$ cat src/rtl/move_controller.sv
`default_nettype none
// ============================================================================
// move_controller : cursor entry, legality check and disc flipping for one move
// Option: MOVE_CURSOR_WRAP_EN wraps cursor moves modulo 8 (default saturates).
// Revision: 1.0
// ============================================================================
module move_controller (
   input  logic       clock,
   input  logic       reset,
   input  logic       new_move,
   input  logic       player,
   input  logic       key_up,
   input  logic       key_down,
   input  logic       key_left,
   input  logic       key_right,
   input  logic       key_place,
   output logic [2:0] cursor_x,
   output logic [2:0] cursor_y,
   output logic [5:0] board_addr,
   input  logic [1:0] board_rdata,
   output logic       board_we,
   output logic [1:0] board_wdata,
   output logic       ack,
   output logic       invalid,
   output logic       busy
);

   localparam logic [2:0] c_IDLE   = 3'd0;
   localparam logic [2:0] c_CHECK  = 3'd1;
   localparam logic [2:0] c_SCAN   = 3'd2;
   localparam logic [2:0] c_FLIP   = 3'd3;
   localparam logic [2:0] c_PLACE  = 3'd4;
   localparam logic [2:0] c_ACK    = 3'd5;
   localparam logic [2:0] c_REJECT = 3'd6;

   // Direction steps as 4-bit two's complement; bit 3 of a position flags off-board.
   function automatic logic [3:0] f_dx(input logic [2:0] d);
      case (d)
         3'd1, 3'd2, 3'd3: f_dx = 4'd1;
         3'd5, 3'd6, 3'd7: f_dx = 4'hF;
         default:          f_dx = 4'd0;
      endcase
   endfunction

   function automatic logic [3:0] f_dy(input logic [2:0] d);
      case (d)
         3'd0, 3'd1, 3'd7: f_dy = 4'hF;
         3'd3, 3'd4, 3'd5: f_dy = 4'd1;
         default:          f_dy = 4'd0;
      endcase
   endfunction

   logic [2:0] r_state, w_next;
   logic [4:0] r_key_q;
   logic [2:0] r_cx, r_cy;
   logic [1:0] r_own;
   logic [3:0] r_px, r_py;
   logic [2:0] r_dir, r_cnt;
   logic       r_phase, r_flag;

   logic [4:0] w_keys, w_rise;
   logic [2:0] w_dir_n, w_cx_inc, w_cx_dec, w_cy_inc, w_cy_dec;
   logic [3:0] w_dx, w_dy, w_dx_n, w_dy_n;
   logic [1:0] w_opp;
   logic       w_off, w_flag_now, w_adv, w_step, w_flip_go, w_scan_go;

   assign w_keys     = {key_place, key_up, key_down, key_left, key_right};
   assign w_rise     = w_keys & ~r_key_q;
   assign w_dir_n    = r_dir + 3'd1;
   assign w_dx       = f_dx(r_dir);
   assign w_dy       = f_dy(r_dir);
   assign w_dx_n     = f_dx(w_dir_n);
   assign w_dy_n     = f_dy(w_dir_n);
   assign w_opp      = {r_own[0], r_own[1]};
   assign w_off      = r_px[3] | r_py[3];
   assign w_flag_now = r_flag | (r_state == c_FLIP);

`ifdef MOVE_CURSOR_WRAP_EN
   assign w_cx_inc = r_cx + 3'd1;
   assign w_cx_dec = r_cx - 3'd1;
   assign w_cy_inc = r_cy + 3'd1;
   assign w_cy_dec = r_cy - 3'd1;
`else
   assign w_cx_inc = (r_cx == 3'd7) ? r_cx : r_cx + 3'd1;
   assign w_cx_dec = (r_cx == 3'd0) ? r_cx : r_cx - 3'd1;
   assign w_cy_inc = (r_cy == 3'd7) ? r_cy : r_cy + 3'd1;
   assign w_cy_dec = (r_cy == 3'd0) ? r_cy : r_cy - 3'd1;
`endif

   always_ff @(posedge clock) begin
      if (!reset) r_state <= c_IDLE;
      else        r_state <= w_next;
   end

   always_comb begin
      w_next    = r_state;
      w_adv     = 1'b0;
      w_step    = 1'b0;
      w_flip_go = 1'b0;
      w_scan_go = 1'b0;
      case (r_state)
         c_IDLE:   if (new_move && w_rise[4]) w_next = c_CHECK;
         c_CHECK:  if (r_phase) begin
                      if (board_rdata != 2'b00) w_next = c_REJECT;
                      else begin
                         w_next    = c_SCAN;
                         w_scan_go = 1'b1;
                      end
                   end
         c_SCAN:   if (!r_phase) begin
                      if (w_off) w_adv = 1'b1;
                   end else if (board_rdata == w_opp) begin
                      w_step = 1'b1;
                   end else if (board_rdata == r_own && r_cnt != 3'd0) begin
                      w_next    = c_FLIP;
                      w_flip_go = 1'b1;
                   end else begin
                      w_adv = 1'b1;
                   end
         c_FLIP:   if (r_cnt == 3'd1) w_adv = 1'b1;
         c_PLACE:  w_next = c_ACK;
         c_ACK:    if (!key_place) w_next = c_IDLE;
         c_REJECT: w_next = c_IDLE;
         default:  w_next = c_IDLE;
      endcase
      if (w_adv) begin
         if (r_dir != 3'd7)   w_next = c_SCAN;
         else if (w_flag_now) w_next = c_PLACE;
         else                 w_next = c_REJECT;
      end
   end

   always_comb begin
      busy        = (r_state != c_IDLE);
      ack         = (r_state == c_ACK);
      invalid     = (r_state == c_REJECT);
      board_we    = (r_state == c_FLIP) || (r_state == c_PLACE);
      board_wdata = r_own;
      board_addr  = {r_cy, r_cx};
      if (r_state == c_SCAN || r_state == c_FLIP) board_addr = {r_py[2:0], r_px[2:0]};
   end

   always_ff @(posedge clock) begin
      if (!reset) begin
         r_key_q <= 5'd0;
         r_cx    <= 3'd0;
         r_cy    <= 3'd0;
         r_own   <= 2'b00;
         r_px    <= 4'd0;
         r_py    <= 4'd0;
         r_dir   <= 3'd0;
         r_cnt   <= 3'd0;
         r_phase <= 1'b0;
         r_flag  <= 1'b0;
      end else begin
         r_key_q <= w_keys;
         case (r_state)
            c_IDLE: if (new_move) begin
               if (w_rise[4]) begin
                  r_own   <= player ? 2'b10 : 2'b01;
                  r_phase <= 1'b0;
               end
               else if (w_rise[3]) r_cy <= w_cy_dec;
               else if (w_rise[2]) r_cy <= w_cy_inc;
               else if (w_rise[1]) r_cx <= w_cx_dec;
               else if (w_rise[0]) r_cx <= w_cx_inc;
            end
            c_CHECK: begin
               r_phase <= ~r_phase;
               if (w_scan_go) begin
                  r_dir   <= 3'd0;
                  r_flag  <= 1'b0;
                  r_cnt   <= 3'd0;
                  r_phase <= 1'b0;
                  r_px    <= {1'b0, r_cx} + f_dx(3'd0);
                  r_py    <= {1'b0, r_cy} + f_dy(3'd0);
               end
            end
            c_SCAN: begin
               if (!r_phase && !w_off) r_phase <= 1'b1;
               if (w_step) begin
                  r_px    <= r_px + w_dx;
                  r_py    <= r_py + w_dy;
                  r_cnt   <= r_cnt + 3'd1;
                  r_phase <= 1'b0;
               end
               // Rewind to the nearest captured cell so flips go outward.
               if (w_flip_go) begin
                  r_px <= {1'b0, r_cx} + w_dx;
                  r_py <= {1'b0, r_cy} + w_dy;
               end
            end
            c_FLIP: begin
               r_px   <= r_px + w_dx;
               r_py   <= r_py + w_dy;
               r_cnt  <= r_cnt - 3'd1;
               r_flag <= 1'b1;
            end
            default: ;
         endcase
         if (w_adv) begin
            r_dir   <= w_dir_n;
            r_cnt   <= 3'd0;
            r_phase <= 1'b0;
            r_px    <= {1'b0, r_cx} + w_dx_n;
            r_py    <= {1'b0, r_cy} + w_dy_n;
         end
      end
   end

   assign cursor_x = r_cx;
   assign cursor_y = r_cy;

endmodule
`default_nettype wire

$ cat config.mk
export PLATFORM = asap7
export DESIGN_NAME = move_controller
export DESIGN_NICKNAME = d
export VERILOG_FILES = /design/src/rtl/move_controller.sv
export SDC_FILE = /design/constraint.sdc
export NUM_CORES = 1
export LEC_CHECK = 0
export ABC_AREA = 0
export ABC_CLOCK_PERIOD_IN_PS = 330
export BUFFER_PORTS_ARGS = -buffer_cell BUFx2_ASAP7_75t_R
export CAP_MARGIN = 10
export CORE_ASPECT_RATIO = 1.5
export CORE_MARGIN = 1.5
export CORE_UTILIZATION = 45
export CORNER = TC
export CTS_CLUSTER_DIAMETER = 8
export DETAILED_ROUTE_END_ITERATION = 10
export GPL_TIMING_DRIVEN = 0
export HOLD_SLACK_MARGIN = 8.0
export PLACE_DENSITY = 0.73
export SETUP_SLACK_MARGIN = 50.0
export SLEW_MARGIN = 20
export SYNTH_ARGS = -nofsm -noshare
export SYNTH_HDL_FRONTEND = slang
export SYNTH_SLANG_ARGS = --single-unit
$ cat constraint.sdc
# times in ps, capacitances in fF
create_clock -name clock -period 330 [get_ports clock]
set_clock_uncertainty 5 [all_clocks]
set_input_delay 33 -clock clock [delete_from_list [all_inputs] [get_ports clock]]
set_output_delay 33 -clock clock [all_outputs]
set_load 1 [all_outputs]
$ cat asap7_excerpts/config.mk
# Excerpt of asap7/config.mk
# The design's config.mk overrides what is set with ?=.
export DONT_USE_CELLS          = *x1p*_ASAP7* *xp*_ASAP7*
export DONT_USE_CELLS          += SDF* ICG*
export IO_PLACER_H             ?= M4
export IO_PLACER_V             ?= M5
export MIN_ROUTING_LAYER       ?= M2
export MIN_CLK_ROUTING_LAYER   ?= M4
export MAX_ROUTING_LAYER       ?= M7
$ cat asap7_excerpts/tech.lef
# Excerpt of asap7/lef/asap7_tech_1x_201209.lef
LAYER M1
  TYPE ROUTING ;
  DIRECTION VERTICAL ;
  PITCH 0.036 ;
  WIDTH 0.018 ;
END M1
LAYER M2
  TYPE ROUTING ;
  DIRECTION HORIZONTAL ;
  WIDTH 0.018 ;
  PITCH 0.045 0.036 ;
END M2
LAYER M3
  TYPE ROUTING ;
  DIRECTION VERTICAL ;
  PITCH 0.036 ;
  WIDTH 0.018 ;
END M3
LAYER M4
  TYPE ROUTING ;
  DIRECTION HORIZONTAL ;
  PITCH 0.048 ;
  WIDTH 0.024 ;
END M4
LAYER M5
  TYPE ROUTING ;
  DIRECTION VERTICAL ;
  PITCH 0.048 ;
  WIDTH 0.024 ;
END M5
LAYER M6
  TYPE ROUTING ;
  DIRECTION HORIZONTAL ;
  PITCH 0.064 ;
  WIDTH 0.032 ;
END M6
LAYER M7
  TYPE ROUTING ;
  DIRECTION VERTICAL ;
  PITCH 0.064 ;
  WIDTH 0.032 ;
  TYPE ROUTING ;
  DIRECTION VERTICAL ;
END M7
# Excerpt of asap7/lef/asap7sc7p5t_28_R_1x_220121a.lef
SITE asap7sc7p5t
  CLASS CORE ;
  SIZE 0.054 BY 0.270 ;
END asap7sc7p5t
$ cat asap7_excerpts/setRC.tcl
# Excerpt of asap7/setRC.tcl
# kohm/um and fF/um, for estimates until the routed wires are extracted.
set_layer_rc -layer M2 -resistance 4.62311E-02 -capacitance 1.84542E-01
set_layer_rc -layer M3 -resistance 3.63251E-02 -capacitance 1.53955E-01
set_layer_rc -layer M4 -resistance 2.03083E-02 -capacitance 1.89434E-01
set_layer_rc -layer M5 -resistance 1.93005E-02 -capacitance 1.71593E-01
set_layer_rc -layer M6 -resistance 1.18619E-02 -capacitance 1.76146E-01
set_layer_rc -layer M7 -resistance 1.25311E-02 -capacitance 1.47030E-01
set_wire_rc -signal -resistance 3.23151E-02 -capacitance 1.73323E-01
set_wire_rc -clock -resistance 5.13971E-02 -capacitance 1.44549E-01
$ cat asap7_excerpts/cells.lib
/* An excerpt, not the whole library; the values are those that the flow read. Cells: for some kinds
   of gate, the type with the most instances after synthesis of run 1. Some cells of the worst setup
   path after synthesis of run 1 are included. Delay tables are given for some arcs of that path,
   cut to the rows and columns near its slews and loads. The other tables are samples, cut to their
   first index points. Units and nominal conditions, the same in each file, are given once.
   Everything else is left out. */
/* asap7/lib/NLDM/asap7sc7p5t_AO_RVT_TT_nldm_211120.lib.gz */
library (asap7sc7p5t_AO_RVT_TT_nldm_211120) {
  delay_model : table_lookup;
  capacitive_load_unit (1,ff);
  leakage_power_unit : "1pW";
  time_unit : "1ps";
  voltage_unit : "1V";
  nom_temperature : 25;
  nom_voltage : 0.7;
  operating_conditions (PVT_0P7V_25C) {
    process : 1;
    temperature : 25;
    voltage : 0.7;
  }
  cell (AO21x1_ASAP7_75t_R) {
    area : 0.08748;
    leakage_power () {
      value : 121.333;
    }
    pin (Y) {
      direction : output;
      function : "(A1 * A2) + (B)";
    }
    pin (A1) {
      direction : input;
      capacitance : 0.556025;
      rise_capacitance : 0.556025;
      fall_capacitance : 0.547479;
    }
    pin (A2) {
      direction : input;
      capacitance : 0.57002;
      rise_capacitance : 0.57002;
      fall_capacitance : 0.56961;
    }
    pin (B) {
      direction : input;
      capacitance : 0.570737;
      rise_capacitance : 0.56451;
      fall_capacitance : 0.570737;
    }
  }
}
/* asap7/lib/NLDM/asap7sc7p5t_INVBUF_RVT_TT_nldm_220122.lib.gz */
library (asap7sc7p5t_INVBUF_RVT_TT_nldm_211120) {
  lu_table_template (delay_template_7x7_x1) {
    variable_1 : input_net_transition;
    variable_2 : total_output_net_capacitance;
  }
  cell (BUFx2_ASAP7_75t_R) {
    area : 0.0729;
    leakage_power () {
      value : 136.426;
    }
    pin (Y) {
      direction : output;
      function : "A";
      timing () {
        related_pin : "A";
        timing_sense : positive_unate;
        timing_type : combinational;
        cell_fall (delay_template_7x7_x1) {
          index_1 ("5, 10, 20, 40");
          index_2 ("1.44, 2.88, 5.76, 11.52, 23.04");
          values ( \
            "18.469, 21.5177, 26.7805, 36.4587, 55.2937", \
            "20.1543, 23.2247, 28.4881, 38.1668, 57.0363", \
            "23.8343, 26.8191, 32.0155, 41.7962, 60.6564", \
            "30.2713, 33.4216, 38.7057, 48.4234, 67.1997" \
          );
        }
      }
    }
    pin (A) {
      direction : input;
      capacitance : 0.534279;
      rise_capacitance : 0.534279;
      fall_capacitance : 0.53423;
    }
  }
  cell (INVx1_ASAP7_75t_R) {
    area : 0.04374;
    leakage_power () {
      value : 51.1588;
    }
    pin (Y) {
      direction : output;
      function : "!A";
      timing () {
        related_pin : "A";
        timing_sense : negative_unate;
        timing_type : combinational;
        cell_rise (delay_template_7x7_x1) {
          index_1 ("20, 40");
          index_2 ("1.44, 2.88");
          values ( \
            "15.2686, 21.1646", \
            "20.6986, 28.2361" \
          );
        }
      }
    }
    pin (A) {
      direction : input;
      capacitance : 0.619928;
      rise_capacitance : 0.619928;
      fall_capacitance : 0.619647;
    }
  }
}
/* asap7/lib/NLDM/asap7sc7p5t_SEQ_RVT_TT_nldm_220123.lib */
library (asap7sc7p5t_SEQ_RVT_TT_nldm_220123) {
  lu_table_template (delay_template_7x7) {
    variable_1 : input_net_transition;
    variable_2 : total_output_net_capacitance;
  }
  power_lut_template (passive_power_template_7x1) {
    variable_1 : input_transition_time;
  }
  cell (DFFHQNx1_ASAP7_75t_R) {
    area : 0.2916;
    leakage_power () {
      value : 229.737;
    }
    pin (QN) {
      direction : output;
      function : "IQN";
      timing () {
        related_pin : "CLK";
        timing_sense : non_unate;
        timing_type : rising_edge;
        cell_fall (delay_template_7x7) {
          index_1 ("5, 10");
          index_2 ("0.72, 1.44");
          values ( \
            "45.3965, 50.6291", \
            "47.1353, 52.3665" \
          );
        }
      }
    }
    pin (CLK) {
      direction : input;
      capacitance : 0.474736;
      rise_capacitance : 0.474467;
      fall_capacitance : 0.474736;
      internal_power () {
        when : "(!D * !QN)";
        fall_power (passive_power_template_7x1) {
          index_1 ("5, 10, 20");
          values ( \
            "0.573837, 0.570405, 0.564506" \
          );
        }
      }
    }
    pin (D) {
      direction : input;
      capacitance : 0.558822;
      rise_capacitance : 0.558822;
      fall_capacitance : 0.555706;
    }
    ff (IQN,IQNN) {
      clocked_on : "CLK";
      next_state : "!D";
    }
  }
}
/* asap7/lib/NLDM/asap7sc7p5t_SIMPLE_RVT_TT_nldm_211120.lib.gz */
library (asap7sc7p5t_SIMPLE_RVT_TT_nldm_211120) {
  lu_table_template (delay_template_7x7_x1) {
    variable_1 : input_net_transition;
    variable_2 : total_output_net_capacitance;
  }
  power_lut_template (power_template_7x7_x1) {
    variable_1 : input_transition_time;
    variable_2 : total_output_net_capacitance;
  }
  cell (AND3x1_ASAP7_75t_R) {
    area : 0.08748;
    leakage_power () {
      value : 100.76;
    }
    pin (Y) {
      direction : output;
      function : "(A * B * C)";
      timing () {
        related_pin : "B";
        timing_sense : positive_unate;
        timing_type : combinational;
        cell_fall (delay_template_7x7_x1) {
          index_1 ("5, 10, 20");
          index_2 ("0.72, 1.44");
          values ( \
            "14.5214, 17.1845", \
            "16.3601, 19.0343", \
            "19.7583, 22.4385" \
          );
        }
      }
      internal_power () {
        related_pin : "C";
        rise_power (power_template_7x7_x1) {
          index_1 ("5, 10, 20");
          index_2 ("0.72, 1.44, 2.88");
          values ( \
            "0.0961498, 0.100344, 0.104852", \
            "0.092988, 0.09699, 0.101525", \
            "0.0883267, 0.0919577, 0.0942104" \
          );
        }
      }
    }
    pin (A) {
      direction : input;
      capacitance : 0.589755;
      rise_capacitance : 0.589102;
      fall_capacitance : 0.589755;
    }
    pin (B) {
      direction : input;
      capacitance : 0.553015;
      rise_capacitance : 0.553015;
      fall_capacitance : 0.541101;
    }
    pin (C) {
      direction : input;
      capacitance : 0.55229;
      rise_capacitance : 0.55229;
      fall_capacitance : 0.539277;
    }
  }
  cell (OR4x1_ASAP7_75t_R) {
    area : 0.10206;
    pin (Y) {
      direction : output;
      function : "(A) + (B) + (C) + (D)";
      timing () {
        related_pin : "C";
        timing_sense : positive_unate;
        timing_type : combinational;
        cell_fall (delay_template_7x7_x1) {
          index_1 ("5, 10, 20, 40");
          index_2 ("0.72, 1.44");
          values ( \
            "35.9731, 40.037", \
            "37.0221, 41.0928", \
            "39.0437, 43.1296", \
            "42.902, 46.9748" \
          );
        }
      }
    }
    pin (A) {
      direction : input;
      capacitance : 0.596175;
      rise_capacitance : 0.596175;
      fall_capacitance : 0.592498;
    }
    pin (B) {
      direction : input;
      capacitance : 0.551855;
      rise_capacitance : 0.541074;
      fall_capacitance : 0.551855;
    }
    pin (C) {
      direction : input;
      capacitance : 0.547777;
      rise_capacitance : 0.537029;
      fall_capacitance : 0.547777;
    }
    pin (D) {
      direction : input;
      capacitance : 0.567232;
      rise_capacitance : 0.554792;
      fall_capacitance : 0.567232;
    }
  }
}
== After elaboration in Yosys (flattened, before gate mapping) ==
Cells that the tools add are included.
Word-level totals
  flip-flop bits (word level): 32
  output and inout bits: 18
  word-level logic and storage cells: 183
Operators by class
  $add $sub $neg: 14
  equal/unequal tests: 44
  mux-type cells: 64
  bitwise operators: 9
  reductions and logical operators: 41
Operators with widths (number)
  2-to-1 mux 3 bit: 21
  equality test 3 bit, second input constant: 13
  2-to-1 mux 4 bit: 8
  case mux 4 bit (2 select lines): 4
  case mux 4 bit (3 select lines): 2
  OR reduction 3 bit: 8
  2-to-1 mux 1 bit: 21
  != test 3 bit, second input constant: 7
  equality test 3 x 2 -> 1 bit, second input constant: 6
  != test 2 bit, second input constant: 9
  case mux 3 bit (6 select lines): 1
  adder 3 x 4 -> 4 bit: 4
  zero test 3 bit: 5
  adder 3 x 1 -> 3 bit, second input constant: 4
  equality test 3 x 1 -> 1 bit, second input constant: 4
  nonzero test 2 bit: 6
  nonzero test 3 bit: 4
  case mux 3 bit (3 select lines): 1
  AND reduction 3 bit: 3
  subtractor 3 x 1 -> 3 bit, second input constant: 3
  adder 4 bit: 2
  AND reduction 8 bit: 1
  AND reduction 7 bit: 1
  2-to-1 mux 6 bit: 1
  19 further kinds: 33

== Depth between registers and ports, before layout ==
Gate-level depths: netlist of run 1.
  word-level depth: 9
  mapped depth: 11
  mapped depth without buffers: 9

== Worst setup path after synthesis of run 1 ==
No wires, ideal clock.
  kind: register -> register
  start: register r_dir[2]
  end: register r_px[2]
  setup time: 5.4 ps
  data arrival time: 366.3 ps
  required time: 319.6 ps
  setup slack: -46.7 ps
  cell stages (with the launch flop): 12
  path buffers: 2
  period minus slack after synthesis: 376.7 ps
  cell sequence: DFFHQNx1 > BUFx2 > AO21x1 > BUFx2 > INVx1 > FAx1 > XOR2x2 > XNOR2x2 > OR3x1 > OA211x2 > OR4x1 > AND3x1
On the way
  longest elaborated chain between the ends: 8
RTL lines
  from (decl): RTL line 58  | logic [2:0] r_dir, r_cnt;
  from (signal assigned): RTL line 202  | r_dir <= w_dir_n;
  equality test 3 bit (tied with other cells): RTL line 38  | case (d)
  OR reduction 3 bit: RTL line 38
  case mux 4 bit (2 select lines): RTL line 38
  adder 4 bit: RTL line 182, 194
  2-to-1 mux 4 bit: RTL line 181  | if (w_step) begin
  2-to-1 mux 4 bit: RTL line 188  | if (w_flip_go) begin
  case mux 4 bit (3 select lines): RTL line 157  | case (r_state)
  2-to-1 mux 4 bit *: RTL line 201  | if (w_adv) begin
  to (signal assigned): RTL line 182  | r_px <= r_px + w_dx;
  to (signal assigned): RTL line 189  | r_px <= {1'b0, r_cx} + w_dx;
  to (signal assigned): RTL line 205  | r_px <= {1'b0, r_cx} + w_dx_n;
  to (decl): RTL line 57  | logic [3:0] r_px, r_py;
Every way passes the cells marked *; elsewhere a longest branch is shown, timed or not. The select of a mux whose other input is x is not followed.
A chain may end at the register's enable or synchronous reset.

== Worst setup path in the final report of run 1 ==
  start: register r_dir[1]
  end: register r_px[2]
Same word-level chain as after synthesis.

== Cells and area after synthesis of run 1, for the excerpt's cell types ==
Cells by type
  DFFHQNx1: number 32, area of all instances 9.331 um2
  AND3x1: number 32, area of all instances 2.799 um2
  INVx1: number 32, area of all instances 1.400 um2
  AO21x1: number 31, area of all instances 2.712 um2
  BUFx2: number 22, area of all instances 1.604 um2
  OR4x1: number 3, area of all instances 0.306 um2
  types not in the excerpt (28): number 195, area of all instances 22.468 um2
  total: number 347, area of all instances 40.620 um2

== Worst setup path after synthesis of run 1, arc by arc ==
No wires, ideal clock.
Launch
  kind: register -> register
  launch clock arrival: 0.0 ps
Arc by arc
  DFFHQNx1: timing arc CLK -> QN, edge in and out rise -> fall, input slew 0.0 ps, fanout 1, output load 0.53 fF, cell delay 42.3 ps, output arrival 42.3 ps
  BUFx2: timing arc A -> Y, edge in and out fall -> fall, input slew 17.1 ps, fanout 10, output load 6.73 fF, cell delay 32.6 ps, output arrival 75.0 ps
  AO21x1: timing arc B -> Y, edge in and out fall -> fall, input slew 26.9 ps, fanout 1, output load 0.53 fF, cell delay 25.3 ps, output arrival 100.3 ps
  BUFx2: timing arc A -> Y, edge in and out fall -> fall, input slew 9.7 ps, fanout 5, output load 5.12 fF, cell delay 27.2 ps, output arrival 127.5 ps
  INVx1: timing arc A -> Y, edge in and out fall -> rise, input slew 21.5 ps, fanout 2, output load 2.54 fF, cell delay 20.3 ps, output arrival 147.8 ps
  FAx1: timing arc B -> CON, edge in and out rise -> fall, input slew 26.8 ps, fanout 2, output load 1.55 fF, cell delay 27.6 ps, output arrival 175.3 ps
  XOR2x2: timing arc B -> Y, edge in and out fall -> rise, input slew 41.0 ps, fanout 1, output load 0.94 fF, cell delay 42.5 ps, output arrival 217.8 ps
  XNOR2x2: timing arc B -> Y, edge in and out rise -> fall, input slew 11.3 ps, fanout 1, output load 0.55 fF, cell delay 33.7 ps, output arrival 251.5 ps
  OR3x1: timing arc C -> Y, edge in and out fall -> fall, input slew 9.0 ps, fanout 1, output load 0.39 fF, cell delay 27.2 ps, output arrival 278.7 ps
  OA211x2: timing arc B -> Y, edge in and out fall -> fall, input slew 9.9 ps, fanout 1, output load 0.55 fF, cell delay 34.3 ps, output arrival 313.0 ps
  OR4x1: timing arc C -> Y, edge in and out fall -> fall, input slew 12.5 ps, fanout 1, output load 0.54 fF, cell delay 36.5 ps, output arrival 349.5 ps
  AND3x1: timing arc B -> Y, edge in and out fall -> fall, input slew 12.9 ps, fanout 1, output load 0.56 fF, cell delay 16.7 ps, output arrival 366.3 ps
At the end point
  data arrival time: 366.3 ps
  required time: 319.6 ps
  setup slack: -46.7 ps

==> impl_results.md, run 1 <==
* Global-route usage over all layers at 8.481%
* M3 GRT Util at 20.34%
* Final Max Tran Viols at 0
* Multi-input gate area at 29.04 um2
* Pin count of the biggest net entering global routing at 12
* Unique masters post-synth at 34
* Yosys warns at 1
* Worst-path clk slew at 23 ps
* Fin util at 61.46%
* Final setup violation count at 3
* Fin crit period at 359.7 ps
* Fraction of final layout cells sized beyond drive strength 1 at 52.98%
* Most frequent cells in the layout: BUFx2 (41), BUFx3 (40), DFFHQNx1 (31), AO21x1 (30), AND3x1 (28)
* Routed length per instance at 2.085 um
* M4 Use GR at 1.751%
* HPWL Detailed at 744.8 um
* Final worst slack at -29.69 ps
* GR peak layer: M3
* Register Area at 9.346 um2
* Iter 0 DRT Violations at 74
* Die Height at 14.64 um
* CTS Sinks at 32
* Worst skew pair latency at 57 ps
* Crit. End Element: register
* Cell row count at 42
* WP data required at 379 ps
* Pleak at 0.05966 uW
* Crit share post-route at 109.0%
* Number of remaining DRC errors at 0
* Synth-to-Final Area Change at 32.48%
* Synth Area per Inst at 0.1171 um2
* DRT antenna net count at 0
* GPL Wtd Cong at 0.5697
* Slowest-stage cell, CP: DFFHQNx1
* Non-Filler Instances at 520
* Max Cap Violations at 0
* RSZ-0062 raised after global routing: true
* Via count at 3642
* Vias in the first global route at 3422
* Startpoint Class: register
* M2 usage at 15.29%
* Slew headroom at 75.85%
* Initial Utilization at 46.39%
* Number of vias per cell at 7.004
* Syn Nets at 364
* Top FF cell, synth: DFFHQNx1
* Critical path class: register to register
* Longest Clk Path Bufs at 2
* DR pass1 iterations at 4
* Grt total ovfl at 0
* First-pass GRT wire length at 1.676 mm
* Nets at 452
* Synth Register Bits at 32
* Internal reg-to-reg setup slack at -30 ps
* I/O Buffers at 28
* Crit path cell chain: BUFx6f, NAND2x2, AND2x4, FAx1, XOR2x2, XNOR2x2, OR3x1, OA211x2, OR4x1, AND3x1
* Cell area after synthesis at 40.62 um2
* Worst hold path class: primary input to register
* Async set-reset flop share out of synthesis at 0%
* Fill cells at 486
* Htree depth at 2
* VDD IR max at 0.003551 V
* Ant diodes at 0
* PwrDens at 14040 mW/mm2
* Core area at 87.57 um2
* Final hold vios at 0
* CP Data Arrival Time at 409 ps
* CTS root buffer: BUFx4
* Ports at 29
* TritonCTS Buffers at 5
* Maximum clock rate at 2780 MHz
* CTS tree: done
* Register area share after synthesis at 22.97%
* Die Wd at 10.76 um
* CP max stage delay at 70 ps
* Crit Path Max Fanout at 4
* Final WL at 1.084 mm
* Failing checks: setup timing
* Tightest Pin Transition at 77.28 ps
* Die ar. at 157.4 um2
* Outcome: finished, violations left
* Commonest non-fill, non-tap cell in the layout: BUFx2
* Mapped Cells at 347
* Placed Cells at 459
==> repair_timing <==
item / in CTS / in global routing
setup buffers: 34 / 8
cloned: 1 / 1
hold buffers: 8 / 1
pin swaps: 17 / 18
setup endpoints to repair: 29 / 26
gates resized for setup: 36 / 5
hold endpoints to repair: 5 / 1
==> cell type report <==
class | count | share of cell area, %
buffer | 23 | 4.850
timing repair buffer | 81 | 13.57
multi-input combinational | 259 | 53.97
sequential | 32 | 17.37
tap | 84 | 4.552
inverter | 33 | 2.899
clock buffer | 8 | 2.791
==> final timing paths <==
check | cells after the start | end | start
worst max register to register | 10 | r_px[2] | r_dir[1]
worst max-delay path | 10 | r_px[2] | r_dir[1]
worst min-delay path | 4 | board_wdata[1] | player
worst min register to register | 2 | r_flag | r_flag
==> cells by family (layout without fill, tap and decap cells) <==
| group | count (synthesis) | in the layout | synth area share [%] |
|---|---|---|---|
| buffers and inverters | 56 | 145 | 7.897 |
| and+or+nand+nor | 126 | 126 | 28.36 |
| adders and majority gates | 6 | 6 | 3.015 |
| xor gates and xnor gates | 28 | 28 | 11.13 |
| DFF | 32 | 32 | 22.97 |
| AOI/OAI and AO/OA | 99 | 99 | 26.63 |
==> power by group <==
part	switching [uW]	total, uW	leakage (uW)	internal [uW]
Combinational	207	455	0.0503	248
Sequential	15.3	161	0.00717	146
Clock	46.6	140	0.00217	93.0
Total	269	756	0.0597	486
==> critical path, delay by kind of cell, from the launching register on <==
family,cells,cell delay (ps)
flip-flops,1,70
adder cells (fa/ha/maj),1,22
AO/OA/AOI/OAI,1,35
buffers and inverters,1,30
AND/OR/NAND/NOR,5,118
XOR/XNOR,2,76
==> flip-flops by register name, indices dropped and copies added, names as in the netlist <==
| name | count |
|---|---|
| r_flag | 1 |
| r_cnt | 3 |
| r_dir | 3 |
| r_px | 4 |
| r_state | 3 |
| r_key_q | 5 |
| r_py | 4 |
| cursor_y | 3 |
| board_wdata | 2 |
| cursor_x | 3 |
| r_phase | 1 |
==> layer usage <==
layer / routed length (um) / part of all wire (%) / up-vias
M6: 0 / 0 / 0
M2: 335 / 31 / 1991
M1: - / - / 1373
M4: 87 / 8.0 / 42
M5: 36 / 3.3 / 0
M3: 624 / 58 / 236
M7: 0 / 0 / -
==> per-stage QoR <==
stage               instance area, um2  setup TNS, ps  setup slack (ps)  hold slack (ps)  total power [uW]
floorplan                        41.32         -40.57            -25.64            35.03             477.9
detailed placement               45.81         -94.71            -42.24            53.05             533.7
global placement                 45.81         -88.67            -40.63            52.93             530.2
CTS                              52.62         -71.32            -30.03            8.437             733.4
finish                           53.81         -72.76            -29.69            9.577             755.8
global route                     53.81         -104.1            -38.74            8.286             773.9
==> cells in the mapped netlist, types with 8 or more instances <==
master | n | share of area [%]
AO21x1 | 31 | 6.7
AND3x1 | 32 | 6.9
BUFx2 | 22 | 3.9
XNOR2x2 | 20 | 7.9
DFFHQNx1 | 32 | 23
INVx1 | 32 | 3.4
NAND2x1 | 19 | 4.1
NOR2x1 | 11 | 2.4
AO221x1 | 8 | 2.9
OR3x1 | 14 | 3.0
OA21x2 | 21 | 5.3
AND2x2 | 30 | 6.5
OA211x2 | 15 | 4.3
AOI21x1 | 9 | 2.6
Power figures use the tool's default switching activity.
==> inputs of run 2 (changes only) <==
- CORE_UTILIZATION: 45 -> 54
- PLACE_DENSITY: 0.73 -> 0.84
==> run 2 against run 1 <==
Net effect:
- the run still ends with setup timing unresolved
- global-route usage is 1.2 points higher
- via count rose by 3.4%
- worst setup slack got worse by 2.1 ps
- count of clock-buffer cells in the layout fell by 1
- sequential share of layout area down 0.16 points
- flip-flop and latch count is the same
- highest routed layer unchanged
==> impl_results.md, run 2 (synthesis results as in run 1) <==
* DRT antenna net count at 0 (unchanged)
* Core area at 72.03 um2 (-18%)
* Global-route usage over all layers at 9.655% (+1.2 points)
* Pin count of the biggest net entering global routing at 11 (-1)
* Cell row count at 38 (-9.5%)
* Iter 0 DRT Violations at 118 (+59%)
* I/O Buffers at 28 (unchanged)
* Placed Cells at 451 (-1.7%)
* PwrDens at 13040 mW/mm2 (-7.1%)
* TritonCTS Buffers at 5 (unchanged)
* Crit. End Element: register
* VDD IR max at 0.003260 V (-8.2%)
* WL M2 at 329 um (-1.8%)
* Die Height at 13.62 um (-6.9%)
* Crit share post-route at 109.6% (+0.64 points)
* Via count at 3766 (+3.4%)
* DR pass1 iterations at 4 (unchanged)
* Pleak at 0.06307 uW (+5.7%)
* Number of vias per cell at 7.270 (+3.8%)
* HPWL Detailed at 720.1 um (-3.3%)
* Final worst slack at -31.79 ps (-2.101 ps)
* M4 WL at 125 um (+44%)
* Slowest-stage cell, CP: DFFHQNx1
* Final setup violation count at 3 (unchanged)
* Worst hold path class: primary input to register
* Maximum clock rate at 2764 MHz (-0.58%)
* Outcome: finished, violations left
* Final hold vios at 0 (unchanged)
* Final Max Tran Viols at 0 (unchanged)
* Critical path class: register to register
* CTS root buffer: BUFx2
* Die Wd at 10.08 um (-6.3%)
* Initial Utilization at 56.40% (+10 points)
* Worst skew pair latency at 53 ps (-4 ps)
* CP max stage delay at 72 ps (+2 ps)
* Top Layer Used: M5
* Largest register by flop count: r_key_q
* Slew headroom at 75.79% (about the same)
* Crit Path Max Fanout at 4 (unchanged)
* Ant diodes at 0 (unchanged)
* Number of remaining DRC errors at 0 (unchanged)
* CP Data Arrival Time at 408 ps (about the same)
* Startpoint Class: register
* Finished Cell Area at 54.40 um2 (+1.1%)
* Final WL at 1.151 mm (+6.2%)
* WL M3 at 647 um (+3.7%)
* Htree depth at 2 (unchanged)
* RSZ-0062 raised after global routing: true
* Fill cells at 323 (-34%)
* Largest regs: r_key_q (5), r_px (4), r_py (4)
* Most frequent cells in the layout: BUFx2 (46), BUFx3 (40), DFFHQNx1 (30), AO21x1 (29), AND3x1 (29)
* Grt total ovfl at 0 (unchanged)
* Crit path cell chain: BUFx6f, NAND2x2, AND2x4, FAx1, XOR2x2, XNOR2x2, OR3x1, OA211x2, OR4x1, AND3x1
* Routed length per instance at 2.222 um (+6.6%)
* Worst-path clk slew at 32 ps (+9 ps)
* DP Worst Slack at -40.76 ps (+1.477 ps)
* Design Power at 709.5 uW (-6.1%)
* CTS Sinks at 32 (unchanged)
* Placed inst area at 45.58 um2 (-0.51%)
* Number of flip-flops in the largest register at 5 (unchanged)
* Commonest non-fill, non-tap cell in the layout: BUFx2
* Non-Filler Instances at 518 (-0.38%)
* GPL Wtd Cong at 0.5549 (-2.6%)
* Max Cap Violations at 0 (unchanged)
* Tightest Pin Transition at 77.49 ps (+0.2053 ps)
* Ports at 29 (unchanged)
* Longest Clk Path Bufs at 2 (unchanged)
* Fin crit period at 361.8 ps (+2.101 ps)
* Vias in the first global route at 3427 (+0.15%)
* Fraction of final layout cells sized beyond drive strength 1 at 54.75% (+1.8 points)
* Die ar. at 137.3 um2 (-13%)
* First-pass GRT wire length at 1.671 mm (-0.30%)
* Synth-to-Final Area Change at 33.92%
* Failing checks: setup timing
* CTS tree: done
* Nets at 459 (+1.5%)
* WP data required at 376 ps (-3 ps)
==> run 2: worst max-delay path: cells and delay by family (launching register included) <==
family / cells / cell delay (ps)
compound gates: 1 / 37
xor+xnor: 2 / 77
fa+ha+maj: 1 / 25
buf+inv: 1 / 31
flops: 1 / 72
simple gates: 5 / 112
==> run 2: routing by layer <==
| metal | vias up | global-route usage, % |
|---|---|---|
| M7 | - | 0 |
| M5 | 0 | 2.921 |
| M4 | 63 | 2.152 |
| M3 | 335 | 23.77 |
| M6 | 0 | 0 |
| M2 | 1983 | 17.20 |
| M1 | 1385 | - |
==> run 2: power by group <==
part	total [uW]	internal, uW	switching, uW
Clock	71.3	31.0	40.3
Combinational	476	261	216
Sequential	162	146	16.0
==> run 2: worst paths after layout <==
kind,from,endpoint,slack [ps],depth (start not counted)
worst max-delay path,r_dir[1],r_px[2],-32,10
worst min-delay path,key_down,r_key_q[2],11,3
worst max register to register,r_dir[1],r_px[2],-32,10
worst min register to register,r_flag,r_flag,61,2
==> run 2: layout make-up <==
class / count / area [um2] / share of cell area, %
Tap cell: 76 / 2.216 / 4.074
Buffer: 23 / 2.668 / 4.905
Timing Repair Buffer: 88 / 8.617 / 15.84
Sequential cell: 32 / 9.360 / 17.21
Inverter: 33 / 1.648 / 3.029
Clock buffer: 7 / 0.6415 / 1.179
Multi-Input combinational cell: 259 / 29.25 / 53.77
==> run 2: stage by stage <==
stage / hold slack (ps) / TNS, ps / utilization [%]
after floorplan: 35.03 / -40.57 / -
after global placement: 52.93 / -83.73 / 63.28
after detailed placement: 53.03 / -86.48 / 63.28
after CTS: 8.599 / -65.77 / 72.17
after global routing: 8.658 / -93.08 / 75.53
final: 10.99 / -70.29 / 75.53
==> run 2: timing repair <==
| item | CTS | global route |
|---|---|---|
| pin swaps | 26 | 43 |
| setup endpoints to repair | 29 | 28 |
| gates cloned | 2 | 0 |
| hold buffers | 6 | 2 |
| setup buffers | 34 | 16 |
| gates resized for setup | 43 | 27 |
| hold endpoints to repair | 5 | 2 |
==> inputs of run 3 (changes only) <==
- ABC_AREA: 0 -> 1
- CORE_UTILIZATION: 54 -> 55
- PLACE_DENSITY: 0.84 -> 0.85
==> run 3 against run 2 <==
Net effect:
- highest routed layer unchanged
- wire length grew 0.70%
- worst hold slack lost 0.32 ps
- via count up 2.8%
- largest cell class unchanged
- critical path type unchanged
- critical path depth is 3 higher
- final cell count up 14%
- sequential share of layout area shrank 1.6 points
- synthesized cell count is 17% higher
- non-clock buffer count shrank 5
- fmax up 9.1%
- clock power increased by 24%
- power up 9.5%
- area after synthesis increased by 12%
- the run still ends with setup timing unresolved
==> impl_results.md, run 3 <==
* Outcome: finished, violations left
* Failing checks: setup timing
* Tightest Pin Transition at 97.19 ps (+19.70 ps)
* Iter 0 DRT Violations at 36 (-69%)
* Grt total ovfl at 0 (unchanged)
* GPL Wtd Cong at 0.5693 (+2.6%)
* Nets at 524 (+14%)
* DR pass1 iterations at 3 (-1)
* Startpoint Class: register
* Switch Pwr at 343.8 uW (+26%)
* Crit. End Element: register
* Ports at 29 (unchanged)
* PwrDens at 12950 mW/mm2 (-0.69%)
* WP buf/inv at 3 (+2)
* Pleak at 0.06612 uW (+4.8%)
* CTS Sinks at 32 (unchanged)
* Syn Nets at 422 (+16%)
* Yosys warns at 1 (unchanged)
* Switching part of the total power at 44.25% (+5.9 points)
* VDD IR max at 0.004154 V (+27%)
* Synth-to-Final Area Change at 32.28%
* Largest regs: r_key_q (5), r_px (4), r_py (4)
* Most frequent cell after synthesis: NOR2x1
* CTS tree: done
* Register area share after synthesis at 20.58% (-2.4 points)
* Core area at 79.90 um2 (+11%)
* Ant diodes at 0 (unchanged)
* I/O Buffers at 28 (unchanged)
* Crit Path Max Fanout at 5 (+1)
* Final setup violation count at 2 (-1)
* Final hold vios at 0 (unchanged)
* Slowest-stage cell, CP: DFFHQNx1
* Synth Area per Inst at 0.1120 um2 (-4.4%)
* Die Height at 14.12 um (+3.7%)
* Top post-synthesis cells by area: DFFHQNx1 (21%), NOR2x1 (12%), NAND2x1 (9.1%)
* Pin count of the biggest net entering global routing at 11 (unchanged)
* Placed Cells at 513 (+14%)
* Vias in the first global route at 3546 (+3.5%)
* Longest Clk Path Bufs at 2 (unchanged)
* Slew headroom at 69.63% (-6.2 points)
* Number of flip-flops in the largest register at 5 (unchanged)
* Commonest non-fill, non-tap cell in the layout: NOR2x1
* Clk network pwr share at 11.4% (+1.4 points)
* Final WL at 1.159 mm (+0.70%)
* Cell family with most CP delay: simple AND/OR/NAND/NOR gates
* Post-synth top area share at 20.58% (-2.4 points)
* Initial Utilization at 56.75% (+0.36 points)
* Fin crit period at 331.7 ps (-30.14 ps)
* Via count at 3871 (+2.8%)
* HPWL Detailed at 703.1 um (-2.4%)
* Max Cap Violations at 0 (unchanged)
* Number of remaining DRC errors at 0 (unchanged)
* Top FF cell, synth: DFFHQNx1
* Area leader, netlist: DFFHQNx1
* Htree depth at 2 (unchanged)
* Register Area at 9.375 um2 (+0.16%)
* DRT antenna net count at 0 (unchanged)
* Critical path class: register to register
* Most frequent cells in the layout: NOR2x1 (52), BUFx3 (48), NAND2x1 (44), INVx1 (39), BUFx2 (37)
* CTS root buffer: BUFx4
* CP Data Arrival Time at 370 ps (-38 ps)
* CP max stage delay at 58 ps (-14 ps)
* Total internal power at 433.1 uW (-1.0%)
* Reg power frac at 21.4% (-1.4 points)
* Die ar. at 147.0 um2 (+7.1%)
* Worst hold path class: primary input to register
* WP data required at 369 ps (-8 ps)
* Unique masters post-synth at 30 (-12%)
* TritonCTS Buffers at 5 (unchanged)
* Global-route usage over all layers at 8.413% (-1.2 points)
* Crit path cell chain: BUFx6f, BUFx6f, BUFx6f, NOR2x2, NOR2x1, FAx1, XOR2x2, XOR2x2, NOR2x1, NOR2x1, NAND2x1, NAND2x1, AOI21x1
* Final Max Tran Viols at 0 (unchanged)
* Largest register by flop count: r_key_q
* RSZ-0062 raised after global routing: true
* Crit share post-route at 100.5% (-9.1 points)
* Worst-path clk slew at 23 ps (-8 ps)
* Die Wd at 10.41 um (+3.3%)
* Fill cells at 343 (+6.2%)
* Synth Register Bits at 32 (unchanged)
* Number of vias per cell at 6.583 (-9.4%)
* Maximum clock rate at 3015 MHz (+9.1%)
* Mapped Cells at 405 (+17%)
* Post-synth top cells: NOR2x1 (62), INVx1 (50), NAND2x1 (47), AND2x2 (33), DFFHQNx1 (32)
* Combinational fraction of design power at 67.2% (about the same)
* Final worst slack at -1.650 ps (+30.14 ps)
* Cell area after synthesis at 45.34 um2 (+12%)
* Hold Slack at 10.68 ps (-0.3180 ps)
* Non-Filler Instances at 588 (+14%)
* Worst skew pair latency at 57 ps (+4 ps)
* First-pass GRT wire length at 1.612 mm (-3.5%)
* Cell row count at 40 (+5.3%)
* Fraction of final layout cells sized beyond drive strength 1 at 46.85% (-7.9 points)
* Routed length per instance at 1.971 um (-11%)
* Multi-input gate area at 34.16 um2 (+17%)
* Async set-reset flop share out of synthesis at 0% (unchanged)
## run 3: cell types whose count changed in the layout (fill, tap and decap cells not counted), moves of 15 or more
cell,delta
AND3x1,-15
AOI21x1,+18
NAND2x1,+31
NOR2x1,+43
OAI21x1,+15
XNOR2x2,-17
XOR2x2,+15
## run 3: tightest hold or removal path: stages
cell and delay [ps]:
BUFx2 15, BUFx2 19, AND2x2 20
## run 3: power by group through the flow
stage	combinational, uW	sequential, uW	clock [uW]
finish	522	166	88.3
CTS	464	165	86.3
global placement	387	172	0
global route	539	167	91.3
floorplan	347	170	0
detailed placement	391	173	0
## run 3: final cells by class
type                    instances  share of cell area, %
plain buffers                  12                  2.504
clock buffers                   7                  1.313
clock inverters                 1                 0.1215
inverters                      55                  4.813
multi-input cells             306                  56.95
flip-flops and latches         32                  15.63
well taps                      80                  3.889
repair buffers                 94                  14.61
repair inverters                1                 0.1702
## run 3: final timing paths
| kind | to | depth (start not counted) | startpoint | slack (ps) |
|---|---|---|---|---|
| max reg2reg | r_py[2] | 13 | r_dir[1] | -2 |
| min reg2reg | r_flag | 2 | r_flag | 69 |
| max | r_py[2] | 13 | r_dir[1] | -2 |
| min | r_key_q[0] | 3 | key_right | 11 |
## run 3: per-stage QoR
| step | util [%] | setup WS, ps | setup TNS (ps) | cell area [um2] | power, uW |
|---|---|---|---|---|---|
| 2_1_floorplan | - | -8.874 | -16.94 | 45.61 | 516.7 |
| 3_5_place_dp | 62.55 | -47.96 | -447.0 | 49.98 | 563.3 |
| 5_1_grt | 75.07 | -13.53 | -22.40 | 59.98 | 797.1 |
| 4_1_cts | 70.95 | 1.203 | 0 | 56.69 | 715.9 |
| 6_report | 75.07 | -1.650 | -3.136 | 59.98 | 776.9 |
| 3_3_place_gp | 62.55 | -44.11 | -395.1 | 49.98 | 558.9 |
## run 3: metal layers
metal | vias to the layer above | wire length, um | global-route usage [%]
M2 | 2135 | 347 | 15.49
M5 | 0 | 34 | 2.113
M1 | 1472 | - | -
M6 | 0 | 0 | 0
M3 | 230 | 688 | 21.00
M7 | - | 0 | 0
M4 | 34 | 89 | 1.415
## run 3: cell families after synthesis
group	share of synthesized area [%]
buffers and inverters	7.846
AND/OR/NAND/NOR	38.91
XOR/XNOR	8.489
AO/OA/AOI/OAI	21.48
flip-flops	20.58
adder cells (fa/ha/maj)	2.701
## run 3: timing repair
action	4_1_cts	5_1_grt
gates resized for setup	53	31
endpoints found under the setup margin	31	31
hold buffers	7	3
setup buffers	36	18
pin swaps	29	29
endpoints found under the hold margin	9	3
gates cloned	3	0
